`src/rtl/ws2812_pkg.sv`:
```
// Shared types and constants for the WS2812 frame driver and its bit encoder.
package ws2812_pkg;

  typedef enum logic [2:0] {
    IDLE,
    LOAD,
    BIT_HI,
    BIT_LO,
    LATCH
  } state_t;

  // GRB pixel layout: green is transmitted first, blue last
  localparam int PIX_W = 24;
  localparam int G_LSB = 16;
  localparam int R_LSB = 8;
  localparam int B_LSB = 0;

  // Default timing for a 50 MHz clock
  localparam int DEF_MAX_LEDS  = 16;
  localparam int DEF_T0H_CYC   = 20;
  localparam int DEF_T1H_CYC   = 40;
  localparam int DEF_TBIT_CYC  = 63;
  localparam int DEF_RESET_CYC = 3000;

endpackage

```
`src/rtl/ws2812_bit_enc.sv`:
```
// Encodes one NZR bit: a high pulse of T1H/T0H cycles, then low for the rest of
// the TBIT period. A new bit can be accepted on the last cycle of the current one,
// so back-to-back bits have no gap.
module ws2812_bit_enc
  import ws2812_pkg::*;
#(
  parameter int T0H_CYC  = DEF_T0H_CYC,
  parameter int T1H_CYC  = DEF_T1H_CYC,
  parameter int TBIT_CYC = DEF_TBIT_CYC,
  parameter int CW       = $clog2(TBIT_CYC + 1)
) (
  input  logic clk,
  input  logic reset,
  input  logic bit_valid,
  input  logic bit_val,
  output logic bit_ready,
  output logic data_out
);

  logic          active;
  logic          cur_val;
  logic [CW-1:0] cnt;
  logic [CW-1:0] cnt_nxt;
  logic [CW-1:0] hi_len;

  assign bit_ready = !active || (cnt == CW'(TBIT_CYC - 1));
  assign cnt_nxt   = cnt + 1'b1;
  assign hi_len    = cur_val ? CW'(T1H_CYC) : CW'(T0H_CYC);

  // Bit period counter and registered line level
  always_ff @(posedge clk or negedge reset) begin
    if (!reset) begin
      active   <= 1'b0;
      cur_val  <= 1'b0;
      cnt      <= '0;
      data_out <= 1'b0;
    end else if (bit_ready && bit_valid) begin
      active   <= 1'b1;
      cur_val  <= bit_val;
      cnt      <= '0;
      data_out <= 1'b1;
    end else if (bit_ready) begin
      active   <= 1'b0;
      cnt      <= '0;
      data_out <= 1'b0;
    end else begin
      cnt      <= cnt_nxt;
      data_out <= (cnt_nxt < hi_len);
    end
  end

endmodule

```
`src/rtl/ws2812_frame_driver.sv`:
```
// WS2812 strip driver: holds a GRB frame buffer and streams 1..MAX_LEDS pixels
// per frame with gapless bit timing, followed by a latch (reset) gap.
module ws2812_frame_driver
  import ws2812_pkg::*;
#(
  parameter int MAX_LEDS  = DEF_MAX_LEDS,
  parameter int AW        = $clog2(MAX_LEDS),
  parameter int T0H_CYC   = DEF_T0H_CYC,
  parameter int T1H_CYC   = DEF_T1H_CYC,
  parameter int TBIT_CYC  = DEF_TBIT_CYC,
  parameter int RESET_CYC = DEF_RESET_CYC
) (
  input  logic             clk,
  input  logic             reset,
  input  logic             wr_en,
  input  logic [AW-1:0]    wr_addr,
  input  logic [PIX_W-1:0] wr_grb,
  input  logic [AW:0]      num_leds,
  input  logic             start,
  input  logic             loop_en,
  output logic             busy,
  output logic             done,
  output logic [AW-1:0]    led_idx,
  output logic             data_out
);

  localparam int TW = $clog2((TBIT_CYC > RESET_CYC ? TBIT_CYC : RESET_CYC) + 1);

  logic [PIX_W-1:0] frame_buf [MAX_LEDS];
  state_t           state;
  logic [PIX_W-2:0] shifter;
  logic [4:0]       bit_cnt;
  logic [AW:0]      led_cnt;
  logic [AW:0]      n_cap;
  logic [AW:0]      n_clamped;
  logic [TW-1:0]    latch_tmr;
  logic [AW-1:0]    next_idx;
  logic [PIX_W-1:0] cur_pix;
  logic [PIX_W-1:0] next_pix;
  logic             more_leds;
  logic             frame_req;
  logic             bit_valid;
  logic             bit_val;
  logic             bit_ready;

  assign n_clamped = (num_leds > (AW+1)'(MAX_LEDS)) ? (AW+1)'(MAX_LEDS) : num_leds;
  assign next_idx  = led_idx + 1'b1;
  assign cur_pix   = frame_buf[led_idx];
  assign next_pix  = frame_buf[next_idx];
  assign more_leds = (led_cnt < n_cap);
  assign frame_req = ((state == IDLE) && (start || loop_en)) ||
                     ((state == LATCH) && (latch_tmr == '0) && loop_en);

  // Host writes land in the buffer at any time; out-of-range addresses are dropped
  always_ff @(posedge clk or negedge reset) begin
    if (!reset) begin
      for (int i = 0; i < MAX_LEDS; i++) frame_buf[i] <= '0;
    end else if (wr_en && ({1'b0, wr_addr} < (AW+1)'(MAX_LEDS))) begin
      frame_buf[wr_addr] <= wr_grb;
    end
  end

  // Next bit for the encoder: first bit straight from the buffer, then from the
  // shifter, and at an LED boundary the MSB of the prefetched next pixel
  always_comb begin
    bit_valid = 1'b0;
    bit_val   = 1'b0;
    case (state)
      LOAD: begin
        bit_valid = 1'b1;
        bit_val   = cur_pix[PIX_W-1];
      end
      BIT_HI, BIT_LO: begin
        if (bit_cnt != 5'd0) begin
          bit_valid = 1'b1;
          bit_val   = shifter[PIX_W-2];
        end else if (more_leds) begin
          bit_valid = 1'b1;
          bit_val   = next_pix[PIX_W-1];
        end
      end
      default: ;
    endcase
  end

  // Frame sequencing: acceptance, per-LED loading, latch gap and loop restart
  always_ff @(posedge clk or negedge reset) begin
    if (!reset) begin
      state     <= IDLE;
      busy      <= 1'b0;
      done      <= 1'b0;
      led_idx   <= '0;
      led_cnt   <= '0;
      n_cap     <= '0;
      bit_cnt   <= '0;
      shifter   <= '0;
      latch_tmr <= '0;
    end else begin
      done <= 1'b0;
      if (frame_req) begin
        busy    <= 1'b1;
        led_idx <= '0;
        led_cnt <= '0;
        n_cap   <= n_clamped;
        if (n_clamped == '0) begin
          // An empty frame still spends one cycle where LOAD would be
          state     <= LATCH;
          latch_tmr <= TW'(RESET_CYC);
        end else begin
          state <= LOAD;
        end
      end else begin
        case (state)
          LOAD: begin
            shifter <= cur_pix[PIX_W-2:0];
            bit_cnt <= 5'd23;
            led_cnt <= (AW+1)'(1);
            state   <= BIT_HI;
          end
          BIT_HI, BIT_LO: begin
            if (bit_ready) begin
              state <= BIT_HI;
              if (bit_cnt != 5'd0) begin
                bit_cnt <= bit_cnt - 1'b1;
                shifter <= {shifter[PIX_W-3:0], 1'b0};
              end else if (more_leds) begin
                shifter <= next_pix[PIX_W-2:0];
                bit_cnt <= 5'd23;
                led_idx <= next_idx;
                led_cnt <= led_cnt + 1'b1;
              end else begin
                state     <= LATCH;
                latch_tmr <= TW'(RESET_CYC - 1);
                done      <= (RESET_CYC == 1);
              end
            end else if (!data_out) begin
              state <= BIT_LO;
            end
          end
          LATCH: begin
            if (latch_tmr != '0) begin
              latch_tmr <= latch_tmr - 1'b1;
              done      <= (latch_tmr == TW'(1));
            end else begin
              state <= IDLE;
              busy  <= 1'b0;
            end
          end
          default: state <= IDLE;
        endcase
      end
    end
  end

  ws2812_bit_enc #(
    .T0H_CYC (T0H_CYC),
    .T1H_CYC (T1H_CYC),
    .TBIT_CYC(TBIT_CYC),
    .CW      (TW)
  ) u_bit_enc (
    .clk      (clk),
    .reset    (reset),
    .bit_valid(bit_valid),
    .bit_val  (bit_val),
    .bit_ready(bit_ready),
    .data_out (data_out)
  );

endmodule

```
`config.mk`:
```
export PLATFORM = ihp-sg13g2
export DESIGN_NAME = ws2812_frame_driver
export DESIGN_NICKNAME = d
export VERILOG_FILES = /design/src/rtl/ws2812_pkg.sv /design/src/rtl/ws2812_bit_enc.sv /design/src/rtl/ws2812_frame_driver.sv
export SDC_FILE = /design/constraint.sdc
export NUM_CORES = 1
export LEC_CHECK = 0
export ABC_AREA = 1
export BUFFER_PORTS_ARGS = -buffer_cell sg13g2_buf_2
export CAP_MARGIN = 20
export CORE_AREA = 20 20 407 410
export CTS_CLUSTER_DIAMETER = 40
export DETAILED_ROUTE_END_ITERATION = 10
export DIE_AREA = 0 0 427 430
export SYNTH_ARGS = -nofsm -noshare
export SYNTH_HDL_FRONTEND = slang
export SYNTH_SLANG_ARGS = --single-unit
export TNS_END_PERCENT = 50
```
`constraint.sdc`:
```
create_clock -name clk -period 1.2 [get_ports clk]
set_input_delay 0.18 -clock clk [delete_from_list [all_inputs] [get_ports clk]]
set_output_delay 0.18 -clock clk [all_outputs]
set_load 0.005 [all_outputs]
```
`ihp-sg13g2_excerpts/config.mk`:
```
# Some lines of ihp-sg13g2/config.mk
# The design's config.mk overrides what is set with ?=.
export DONT_USE_CELLS += \
sg13g2_lgcp_1 \
sg13g2_sighold \
sg13g2_slgcp_1 \
sg13g2_dfrbp_2
export MIN_ROUTING_LAYER    ?= Metal2
export MAX_ROUTING_LAYER    ?= Metal5
```
`ihp-sg13g2_excerpts/tech.lef`:
```
# Some lines of ihp-sg13g2/lef/sg13g2_tech.lef
LAYER Metal1
  TYPE ROUTING ;
  DIRECTION HORIZONTAL ;
  PITCH 0.42 ;
  WIDTH 0.16 ;
END Metal1
LAYER Metal2
  TYPE ROUTING ;
  DIRECTION VERTICAL ;
  PITCH 0.48 ;
  WIDTH 0.20 ;
END Metal2
LAYER Metal3
  TYPE ROUTING ;
  DIRECTION HORIZONTAL ;
  PITCH 0.42 ;
  WIDTH 0.20 ;
END Metal3
LAYER Metal4
  TYPE ROUTING ;
  DIRECTION VERTICAL ;
  PITCH 0.48 ;
  WIDTH 0.20 ;
END Metal4
LAYER Metal5
  TYPE ROUTING ;
  DIRECTION HORIZONTAL ;
  PITCH 0.42 ;
  WIDTH 0.20 ;
END Metal5
# Some lines of ihp-sg13g2/lef/sg13g2_stdcell.lef
SITE CoreSite
  CLASS CORE ;
  SIZE 0.48 BY 3.78 ;
END CoreSite
```
`ihp-sg13g2_excerpts/setRC.tcl`:
```
# Some lines of ihp-sg13g2/setRC.tcl
# Resistance in kohm and capacitance in pF, per um of wire. Final timing uses extracted values instead.
set_layer_rc -layer Metal2 -resistance 2.53519E-03 -capacitance 1.69121E-04
set_layer_rc -layer Metal3 -resistance 1.54329E-03 -capacitance 1.82832E-04
set_layer_rc -layer Metal4 -resistance 6.31424E-04 -capacitance 1.66454E-04
set_layer_rc -layer Metal5 -resistance 6.84051E-04 -capacitance 8.57431E-05
set_wire_rc -signal -resistance 2.07259E-03 -capacitance 1.73072E-04
set_wire_rc -clock -resistance 2.48603E-03 -capacitance 1.44812E-04
```
`ihp-sg13g2_excerpts/cells.lib`:
```
/* Excerpt of the cell library that the flow read, with its values unchanged. It holds, for a
   selection of cell families, the type with the most instances after synthesis. Some cells of the
   worst setup path after synthesis are included. Some of that path's arcs have their delay table,
   with only the index points near the path's slews and loads. The other tables are samples, cut to
   their first index points. Everything else is left out. */
/* ihp-sg13g2/lib/sg13g2_stdcell_typ_1p20V_25C.lib */
library (sg13g2_stdcell_typ_1p20V_25C) {
  delay_model : table_lookup;
  capacitive_load_unit (1,pf);
  leakage_power_unit : "1pW";
  time_unit : "1ns";
  voltage_unit : "1V";
  nom_temperature : 25;
  nom_voltage : 1.2;
  operating_conditions (sg13g2_stdcell_typ_1p20V_25C) {
    process : 1;
    temperature : 25;
    voltage : 1.2;
  }
  power_lut_template (POWER_7x7ds1) {
    variable_1 : input_transition_time;
    variable_2 : total_output_net_capacitance;
  }
  lu_table_template (TIMING_DELAY_7x7ds1) {
    variable_1 : input_net_transition;
    variable_2 : total_output_net_capacitance;
  }
  power_lut_template (passive_POWER_7x1ds1) {
    variable_1 : input_transition_time;
  }
  cell (sg13g2_buf_2) {
    area : 9.072;
    pin (X) {
      direction : "output";
      function : "A";
      timing () {
        related_pin : "A";
        timing_sense : positive_unate;
        timing_type : combinational;
        cell_fall (TIMING_DELAY_7x7ds1) {
          index_1 ("0.0186, 0.0966");
          index_2 ("0.001, 0.0468, 0.078");
          values ( \
            "0.0610477, 0.122568, 0.157706", \
            "0.0973287, 0.160149, 0.195372" \
          );
        }
      }
    }
    pin (A) {
      direction : "input";
      capacitance : 0.00261926;
      rise_capacitance : 0.002663;
      fall_capacitance : 0.00257552;
    }
  }
  cell (sg13g2_dfrbpq_1) {
    area : 48.9888;
    cell_leakage_power : 510.516;
    pin (Q) {
      direction : "output";
      function : "IQ";
    }
    pin (CLK) {
      direction : "input";
      capacitance : 0.00276968;
      rise_capacitance : 0.00296935;
      fall_capacitance : 0.00253673;
      internal_power () {
        rise_power (passive_POWER_7x1ds1) {
          index_1 ("0.0186, 0.0966");
          values ( \
            "0.0110468, 0.0106605" \
          );
        }
      }
    }
    pin (D) {
      direction : "input";
      capacitance : 0.00141962;
      rise_capacitance : 0.00140953;
      fall_capacitance : 0.00142972;
    }
    pin (RESET_B) {
      direction : "input";
      capacitance : 0.00508666;
      rise_capacitance : 0.00509659;
      fall_capacitance : 0.00507838;
    }
    ff (IQ,IQN) {
      clear : "RESET_B'";
      clocked_on : "CLK";
      next_state : "D";
    }
  }
  cell (sg13g2_inv_1) {
    area : 5.4432;
    pin (Y) {
      direction : "output";
      function : "!(A)";
      timing () {
        related_pin : "A";
        timing_sense : negative_unate;
        timing_type : combinational;
        cell_rise (TIMING_DELAY_7x7ds1) {
          index_1 ("0.0186, 0.0966, 0.174");
          index_2 ("0.001, 0.0234");
          values ( \
            "0.0205647, 0.0848969", \
            "0.0398334, 0.127379", \
            "0.0494593, 0.16103" \
          );
        }
      }
    }
    pin (A) {
      direction : "input";
      capacitance : 0.00286745;
      rise_capacitance : 0.0029192;
      fall_capacitance : 0.00281571;
    }
  }
  cell (sg13g2_nand2_1) {
    area : 7.2576;
    cell_leakage_power : 81.2456;
    pin (Y) {
      direction : "output";
      function : "!(A*B)";
      timing () {
        related_pin : "A";
        timing_sense : negative_unate;
        timing_type : combinational;
        cell_fall (TIMING_DELAY_7x7ds1) {
          index_1 ("0.0186, 0.0966, 0.174");
          index_2 ("0.001, 0.0234");
          values ( \
            "0.0301493, 0.124142", \
            "0.0529312, 0.165599", \
            "0.0657727, 0.201198" \
          );
        }
      }
      internal_power () {
        related_pin : "B";
        rise_power (POWER_7x7ds1) {
          index_1 ("0.0186, 0.0966");
          index_2 ("0.001, 0.0234, 0.039");
          values ( \
            "0.00191815, 0.00206323, 0.00203896", \
            "0.00176814, 0.00192937, 0.00193448" \
          );
        }
      }
    }
    pin (A) {
      direction : "input";
      capacitance : 0.00288593;
      rise_capacitance : 0.00292764;
      fall_capacitance : 0.00284422;
    }
    pin (B) {
      direction : "input";
      capacitance : 0.00297812;
      rise_capacitance : 0.00309603;
      fall_capacitance : 0.0028602;
    }
  }
  cell (sg13g2_nor2_2) {
    area : 10.8864;
    pin (Y) {
      direction : "output";
      function : "!(A+B)";
      timing () {
        related_pin : "A";
        timing_sense : negative_unate;
        timing_type : combinational;
        cell_rise (TIMING_DELAY_7x7ds1) {
          index_1 ("0.0186, 0.0966, 0.174");
          index_2 ("0.001, 0.0234");
          values ( \
            "0.0393946, 0.106203", \
            "0.0627281, 0.136898", \
            "0.0745904, 0.16073" \
          );
        }
      }
    }
    pin (A) {
      direction : "input";
      capacitance : 0.00580332;
      rise_capacitance : 0.0057576;
      fall_capacitance : 0.00584904;
    }
    pin (B) {
      direction : "input";
      capacitance : 0.00560432;
      rise_capacitance : 0.00575112;
      fall_capacitance : 0.00545751;
    }
  }
  cell (sg13g2_o21ai_1) {
    area : 9.072;
    cell_leakage_power : 126.64;
    pin (Y) {
      direction : "output";
      function : "!((A1+A2)*B1)";
    }
    pin (A1) {
      direction : "input";
      capacitance : 0.00337155;
      rise_capacitance : 0.00346418;
      fall_capacitance : 0.00327892;
    }
    pin (A2) {
      direction : "input";
      capacitance : 0.0033406;
      rise_capacitance : 0.00352754;
      fall_capacitance : 0.00315366;
    }
    pin (B1) {
      direction : "input";
      capacitance : 0.00320963;
      rise_capacitance : 0.00329962;
      fall_capacitance : 0.00311964;
    }
  }
  cell (sg13g2_or2_1) {
    area : 9.072;
    pin (X) {
      direction : "output";
      function : "(A+B)";
      timing () {
        related_pin : "B";
        timing_sense : positive_unate;
        timing_type : combinational;
        cell_fall (TIMING_DELAY_7x7ds1) {
          index_1 ("0.0186, 0.0966");
          index_2 ("0.001, 0.0234");
          values ( \
            "0.0860163, 0.150795", \
            "0.117977, 0.183621" \
          );
        }
      }
    }
    pin (A) {
      direction : "input";
      capacitance : 0.00246875;
      rise_capacitance : 0.0024593;
      fall_capacitance : 0.00247819;
    }
    pin (B) {
      direction : "input";
      capacitance : 0.00229712;
      rise_capacitance : 0.00234896;
      fall_capacitance : 0.00224527;
    }
  }
}
```
Use of the excerpt's cells after synthesis
{"cell_type": "nand2_1", "n": 896, "total_area_um2": 6502.8}
{"cell_type": "dfrbpq_1", "n": 458, "total_area_um2": 22436.9}
{"cell_type": "o21ai_1", "n": 421, "total_area_um2": 3819.3}
{"cell_type": "inv_1", "n": 137, "total_area_um2": 745.7}
{"cell_type": "buf_2", "n": 66, "total_area_um2": 598.8}
{"cell_type": "nor2_2", "n": 7, "total_area_um2": 76.2}
{"cell_type": "or2_1", "n": 1, "total_area_um2": 9.1}
{"cell_type": "other types (22)", "n": 1143, "total_area_um2": 10342.0}
{"cell_type": "total", "n": 3129, "total_area_um2": 44530.7}

Worst setup path after synthesis, arc by arc
OpenSTA, ideal clock, no wires.
{"block": "synth_launch", "path_kind": "register -> register", "launch_clock_arrival_ns": 0.0000}
{"cell_type": "dfrbpq_1", "arc": "CLK->Q", "edges": "rise->fall", "in_slew_ns": 0.0000, "load_pF": 0.0114, "arc_delay_ns": 0.1707}
{"cell_type": "inv_1", "arc": "A->Y", "edges": "fall->rise", "in_slew_ns": 0.0442, "load_pF": 0.0029, "arc_delay_ns": 0.0331}
{"cell_type": "nand2_1", "arc": "A->Y", "edges": "rise->fall", "in_slew_ns": 0.0255, "load_pF": 0.0081, "arc_delay_ns": 0.0626}
{"cell_type": "or2_1", "arc": "B->X", "edges": "fall->fall", "in_slew_ns": 0.0586, "load_pF": 0.0026, "arc_delay_ns": 0.1070}
{"cell_type": "buf_2", "arc": "A->X", "edges": "fall->fall", "in_slew_ns": 0.0275, "load_pF": 0.0112, "arc_delay_ns": 0.0789}
{"cell_type": "nor2_2", "arc": "B->Y", "edges": "fall->rise", "in_slew_ns": 0.0307, "load_pF": 0.0151, "arc_delay_ns": 0.0786}
{"cell_type": "a21oi_2", "arc": "A1->Y", "edges": "rise->fall", "in_slew_ns": 0.0812, "load_pF": 0.0036, "arc_delay_ns": 0.0643}
{"cell_type": "buf_4", "arc": "A->X", "edges": "fall->fall", "in_slew_ns": 0.0416, "load_pF": 0.0247, "arc_delay_ns": 0.0900}
{"cell_type": "nor2_2", "arc": "A->Y", "edges": "fall->rise", "in_slew_ns": 0.0343, "load_pF": 0.0039, "arc_delay_ns": 0.0528}
{"cell_type": "buf_4", "arc": "A->X", "edges": "rise->rise", "in_slew_ns": 0.0399, "load_pF": 0.0241, "arc_delay_ns": 0.1012}
{"cell_type": "and2_1", "arc": "A->X", "edges": "rise->rise", "in_slew_ns": 0.0418, "load_pF": 0.0029, "arc_delay_ns": 0.0818}
{"cell_type": "nand3_1", "arc": "A->Y", "edges": "rise->fall", "in_slew_ns": 0.0269, "load_pF": 0.0036, "arc_delay_ns": 0.0623}
{"cell_type": "buf_4", "arc": "A->X", "edges": "fall->fall", "in_slew_ns": 0.0559, "load_pF": 0.0204, "arc_delay_ns": 0.0939}
{"cell_type": "buf_4", "arc": "A->X", "edges": "fall->fall", "in_slew_ns": 0.0316, "load_pF": 0.0284, "arc_delay_ns": 0.0878}
{"cell_type": "nand2_1", "arc": "A->Y", "edges": "fall->rise", "in_slew_ns": 0.0367, "load_pF": 0.0031, "arc_delay_ns": 0.0341}
{"cell_type": "nand2_1", "arc": "B->Y", "edges": "rise->fall", "in_slew_ns": 0.0313, "load_pF": 0.0014, "arc_delay_ns": 0.0409}
{"block": "synth_capture", "t_arrival_ns": 1.2399, "required_time_ns": 1.0810, "slack_ns": -0.1589}

==> results.md <==
- Status: finished, violations left
- Failing checks: fanout limit, setup timing
- Pin count of the biggest net entering global routing: 17
- Sequential area share after synthesis: 0.504
- CTS Buf Count: around 110
- Setup violators final: 59
- Power Density: around 1100 nW/um^2
- Post-DP HPWL: roughly 90 mm
- Nets: roughly 3,800
- Grt ovf: 0
- Peak supply drop: 33.1 mV
- Clock skew: 0.0207 ns
- Reg-to-Reg Start: led_idx[1]
- Area growth syn-to-layout: 35.7%
- Total wire length: between 100 and 150 mm
- Crit path arrival time: 1.71 ns
- Antenna diode count: 0
- Die width: 427 um
- RSZ-0062 raised after global routing: yes
- Post-DRT Antenna Nets: 0
- XOR/XNOR Fraction of Synth Area: 0.00326
- CORE AREA: 149,000 um^2
- Max-fanout violation count: 1
- P_sw: 15.1 mW
- CP peak stage delay: ~0.22 ns
- Worst Hold Depth: 3
- Clk buf depth: 3
- Worst Path Required: 1.44 ns
- Crit end category: flip-flop
- Max Slew Vio Count: 0
- Worst Hold Launch: wr_grb[20]
- Min Hold Slack: 0.0816 ns
- Cell internal pwr: 49.0 mW
- Synth warn: 1
- Die Span Y: 430 um
- Hold EP: frame_buf[308]
- Die area: 184,000 um^2
- Iter 0 DRT Violations: approximately 1,400
- Slowest CP cell: dfrbpq_2
- GPL Wtd Cong: about 0.48
- Compound-cell area share of the yosys netlist: 0.164
- Clock Pin Slew Worst Setup and Hold Paths: 0.02 ns
- Vias in the first global route: 24,200
- Top cell by count, worst path: nand2_1
- Final hold violation count: 0
- DR vias: 24,700
- Num ports: 45
- Tap Cells: 0
- Sw Ratio: 0.235
- Final Cycle Share: 1.22
- CTS Sinks: 458
- Total number of H-tree levels: 4
- Multiplexer share of the synthesized area: 0
- WL per Instance: between 30 and 40 um
- Share of cells above drive strength 1: 0.199
- Commonest cells after routing, fill and taps aside: nand2_1 (847), dfrbpq_1 (448), o21ai_1 (421)
- Most common cell after layout, fill and taps aside: nand2_1
- Initial antenna violation count: 0
- Slew HR: 0.881
- Critical path launch point type: flip-flop
- Class of the worst hold path: input pin to flip-flop
- Simple-gate portion of the synthesized area: 0.260
- First-pass GRT wire length: 178 mm
- Clock power share: 0.385
- Global Route Usage Sum: 0.0832
- Port bufs: 44
- CTS root buf: buf_16
- Reg2reg setup slack: -0.27 ns
- Clk Latency, worst-skew pair: ~0.36 ns
- WS Path Type: flip-flop to flip-flop
- Register bit total from synthesis: 458
- Vias/cell: between 6 and 7
- FMAX: 0.680 GHz
- Pre-CTS setup slack: -0.554 ns
- Syn avg cell area: approximately 14 um^2
- Max-Cap Viols: 0
- DRC: 0
- PnR worst setup slack: -0.270 ns
- Share of power burned in registers: 0.420
- FP Rows: just over 100
- Worst slew pin tran: between 0.2 and 0.3 ns
- Synth Net Count: around 3,200
- Largest family of logic cells by synthesized area: simple AND/OR/NAND/NOR gates
- Distinct cell type count after synthesis: 29
- Worst-path cell chain: nand2_2, nand2_1, nand2_2, buf_8, buf_16, buf_1, nor2_2, nand2_1, nand2_1, nand2_1, nand3_1, nand3_1, nand2_1, nand2_1
- Comb pwr share: 0.195
- DRT Pass-1 Iters: 5
- Post-Syn Area: 44,500 um^2
- Mapped Cells: 3,129
- CTS tree: done
- Worst-path maximum fanout: 7
- Tmin final: 1.47 ns
- RR Endpoint: shifter[12]
- Leak Pwr: 6060 nW
- Initial Util: 0.299
- Cell depth of the worst flop-to-flop path: 14
## layer usage
metal   vias up  track usage  routed length [um]
Metal1    12200            -                   -
Metal2    11600        0.190               57100
Metal3      898        0.144               56900
Metal4        9      0.00239                5960
Metal5        -            0                  64
## sequential cells by signal (all words and copies together), names as in the netlist
signal	count
u_bit_enc.cur_val	1
u_bit_enc.cnt	12
busy	1
led_idx	4
shifter	23
n_cap	5
u_bit_enc.data_out	1
frame_buf	384
state	3
bit_cnt	5
u_bit_enc.active	1
led_cnt	5
done	1
latch_tmr	12
## final cells by class
type	instances	area (um^2)
inverter	143	844
clock buffer	152	6660
clock inverter	50	388
timing repair buffer	776	10700
multi-input combinational	2266	19400
fill	9018	88500
sequential	458	22500
## worst max-delay path, delay by kind of cell (launching register included)
family / cells / cell delay, ns
and+or+nand+nor: 11 / 0.83
buffers and inverters: 3 / 0.31
DFF: 1 / 0.22
## timing repair
action,4_1_cts,5_1_grt
endpoints found under the setup margin,67,68
pin swaps,64,48
endpoints found under the hold margin,19,0
setup buffers,38,18
resized for setup,113,80
hold buffers,17,0
## cells by family (layout without fill, tap and decap cells)
group	after synthesis	count (layout)
AO/OA/AOI/OAI	778	778
flip-flops	458	458
buffers and inverters	405	1121
XOR/XNOR	10	10
AND/OR/NAND/NOR	1478	1478
## cell usage after synthesis (all sizes together)
library cell	number	area, um^2
nand2	909	6640
dfrbpq	458	22400
o21ai	421	3820
buf	262	2240
a21oi	211	1920
nand3	199	1810
nor2	174	1290
a22oi	146	1580
inv	143	793
nor2b	100	907
nor3	43	397
nand4	29	316
nand2b	13	118
xnor2	9	131
and2	4	36.3
and3	4	50.8
nand3b	1	12.7
nor4	1	10.9
or2	1	9.07
xor2	1	14.5
## stage by stage
step	setup TNS, ns	power (mW)	std cells	util	instance area [um^2]
final	-8.04	64.1	3845	0.406	60400
after global routing	-13.64	66.2	3845	0.406	60400
after CTS	-6.84	63.6	3836	0.402	59900
after detailed placement	-11.45	38.3	3580	0.345	51400
after global placement	-6.22	38.1	3578	0.345	51400
after floorplan	-3.70	33.0	3129	-	44700
## power by group through the flow
stage | clock network (mW) | registers [mW] | logic, mW
CTS | 24.7 | 26.9 | 12.1
global placement | 0 | 26.9 | 11.2
finish | 24.7 | 26.9 | 12.5
detailed placement | 0 | 26.9 | 11.3
global route | 25.3 | 27.2 | 13.7
floorplan | 0 | 26.4 | 6.61
## worst max path at each step
| stage | to | from |
|---|---|---|
| floorplan | latch_tmr[1] | bit_cnt[1] |
| global placement | shifter[8] | led_idx[0] |
| detailed placement | shifter[20] | led_idx[1] |
| CTS | shifter[8] | led_idx[0] |
| global route | shifter[3] | led_idx[0] |
| finish | shifter[12] | led_idx[1] |
No activity file was read; power rests on OpenSTA's default activity.
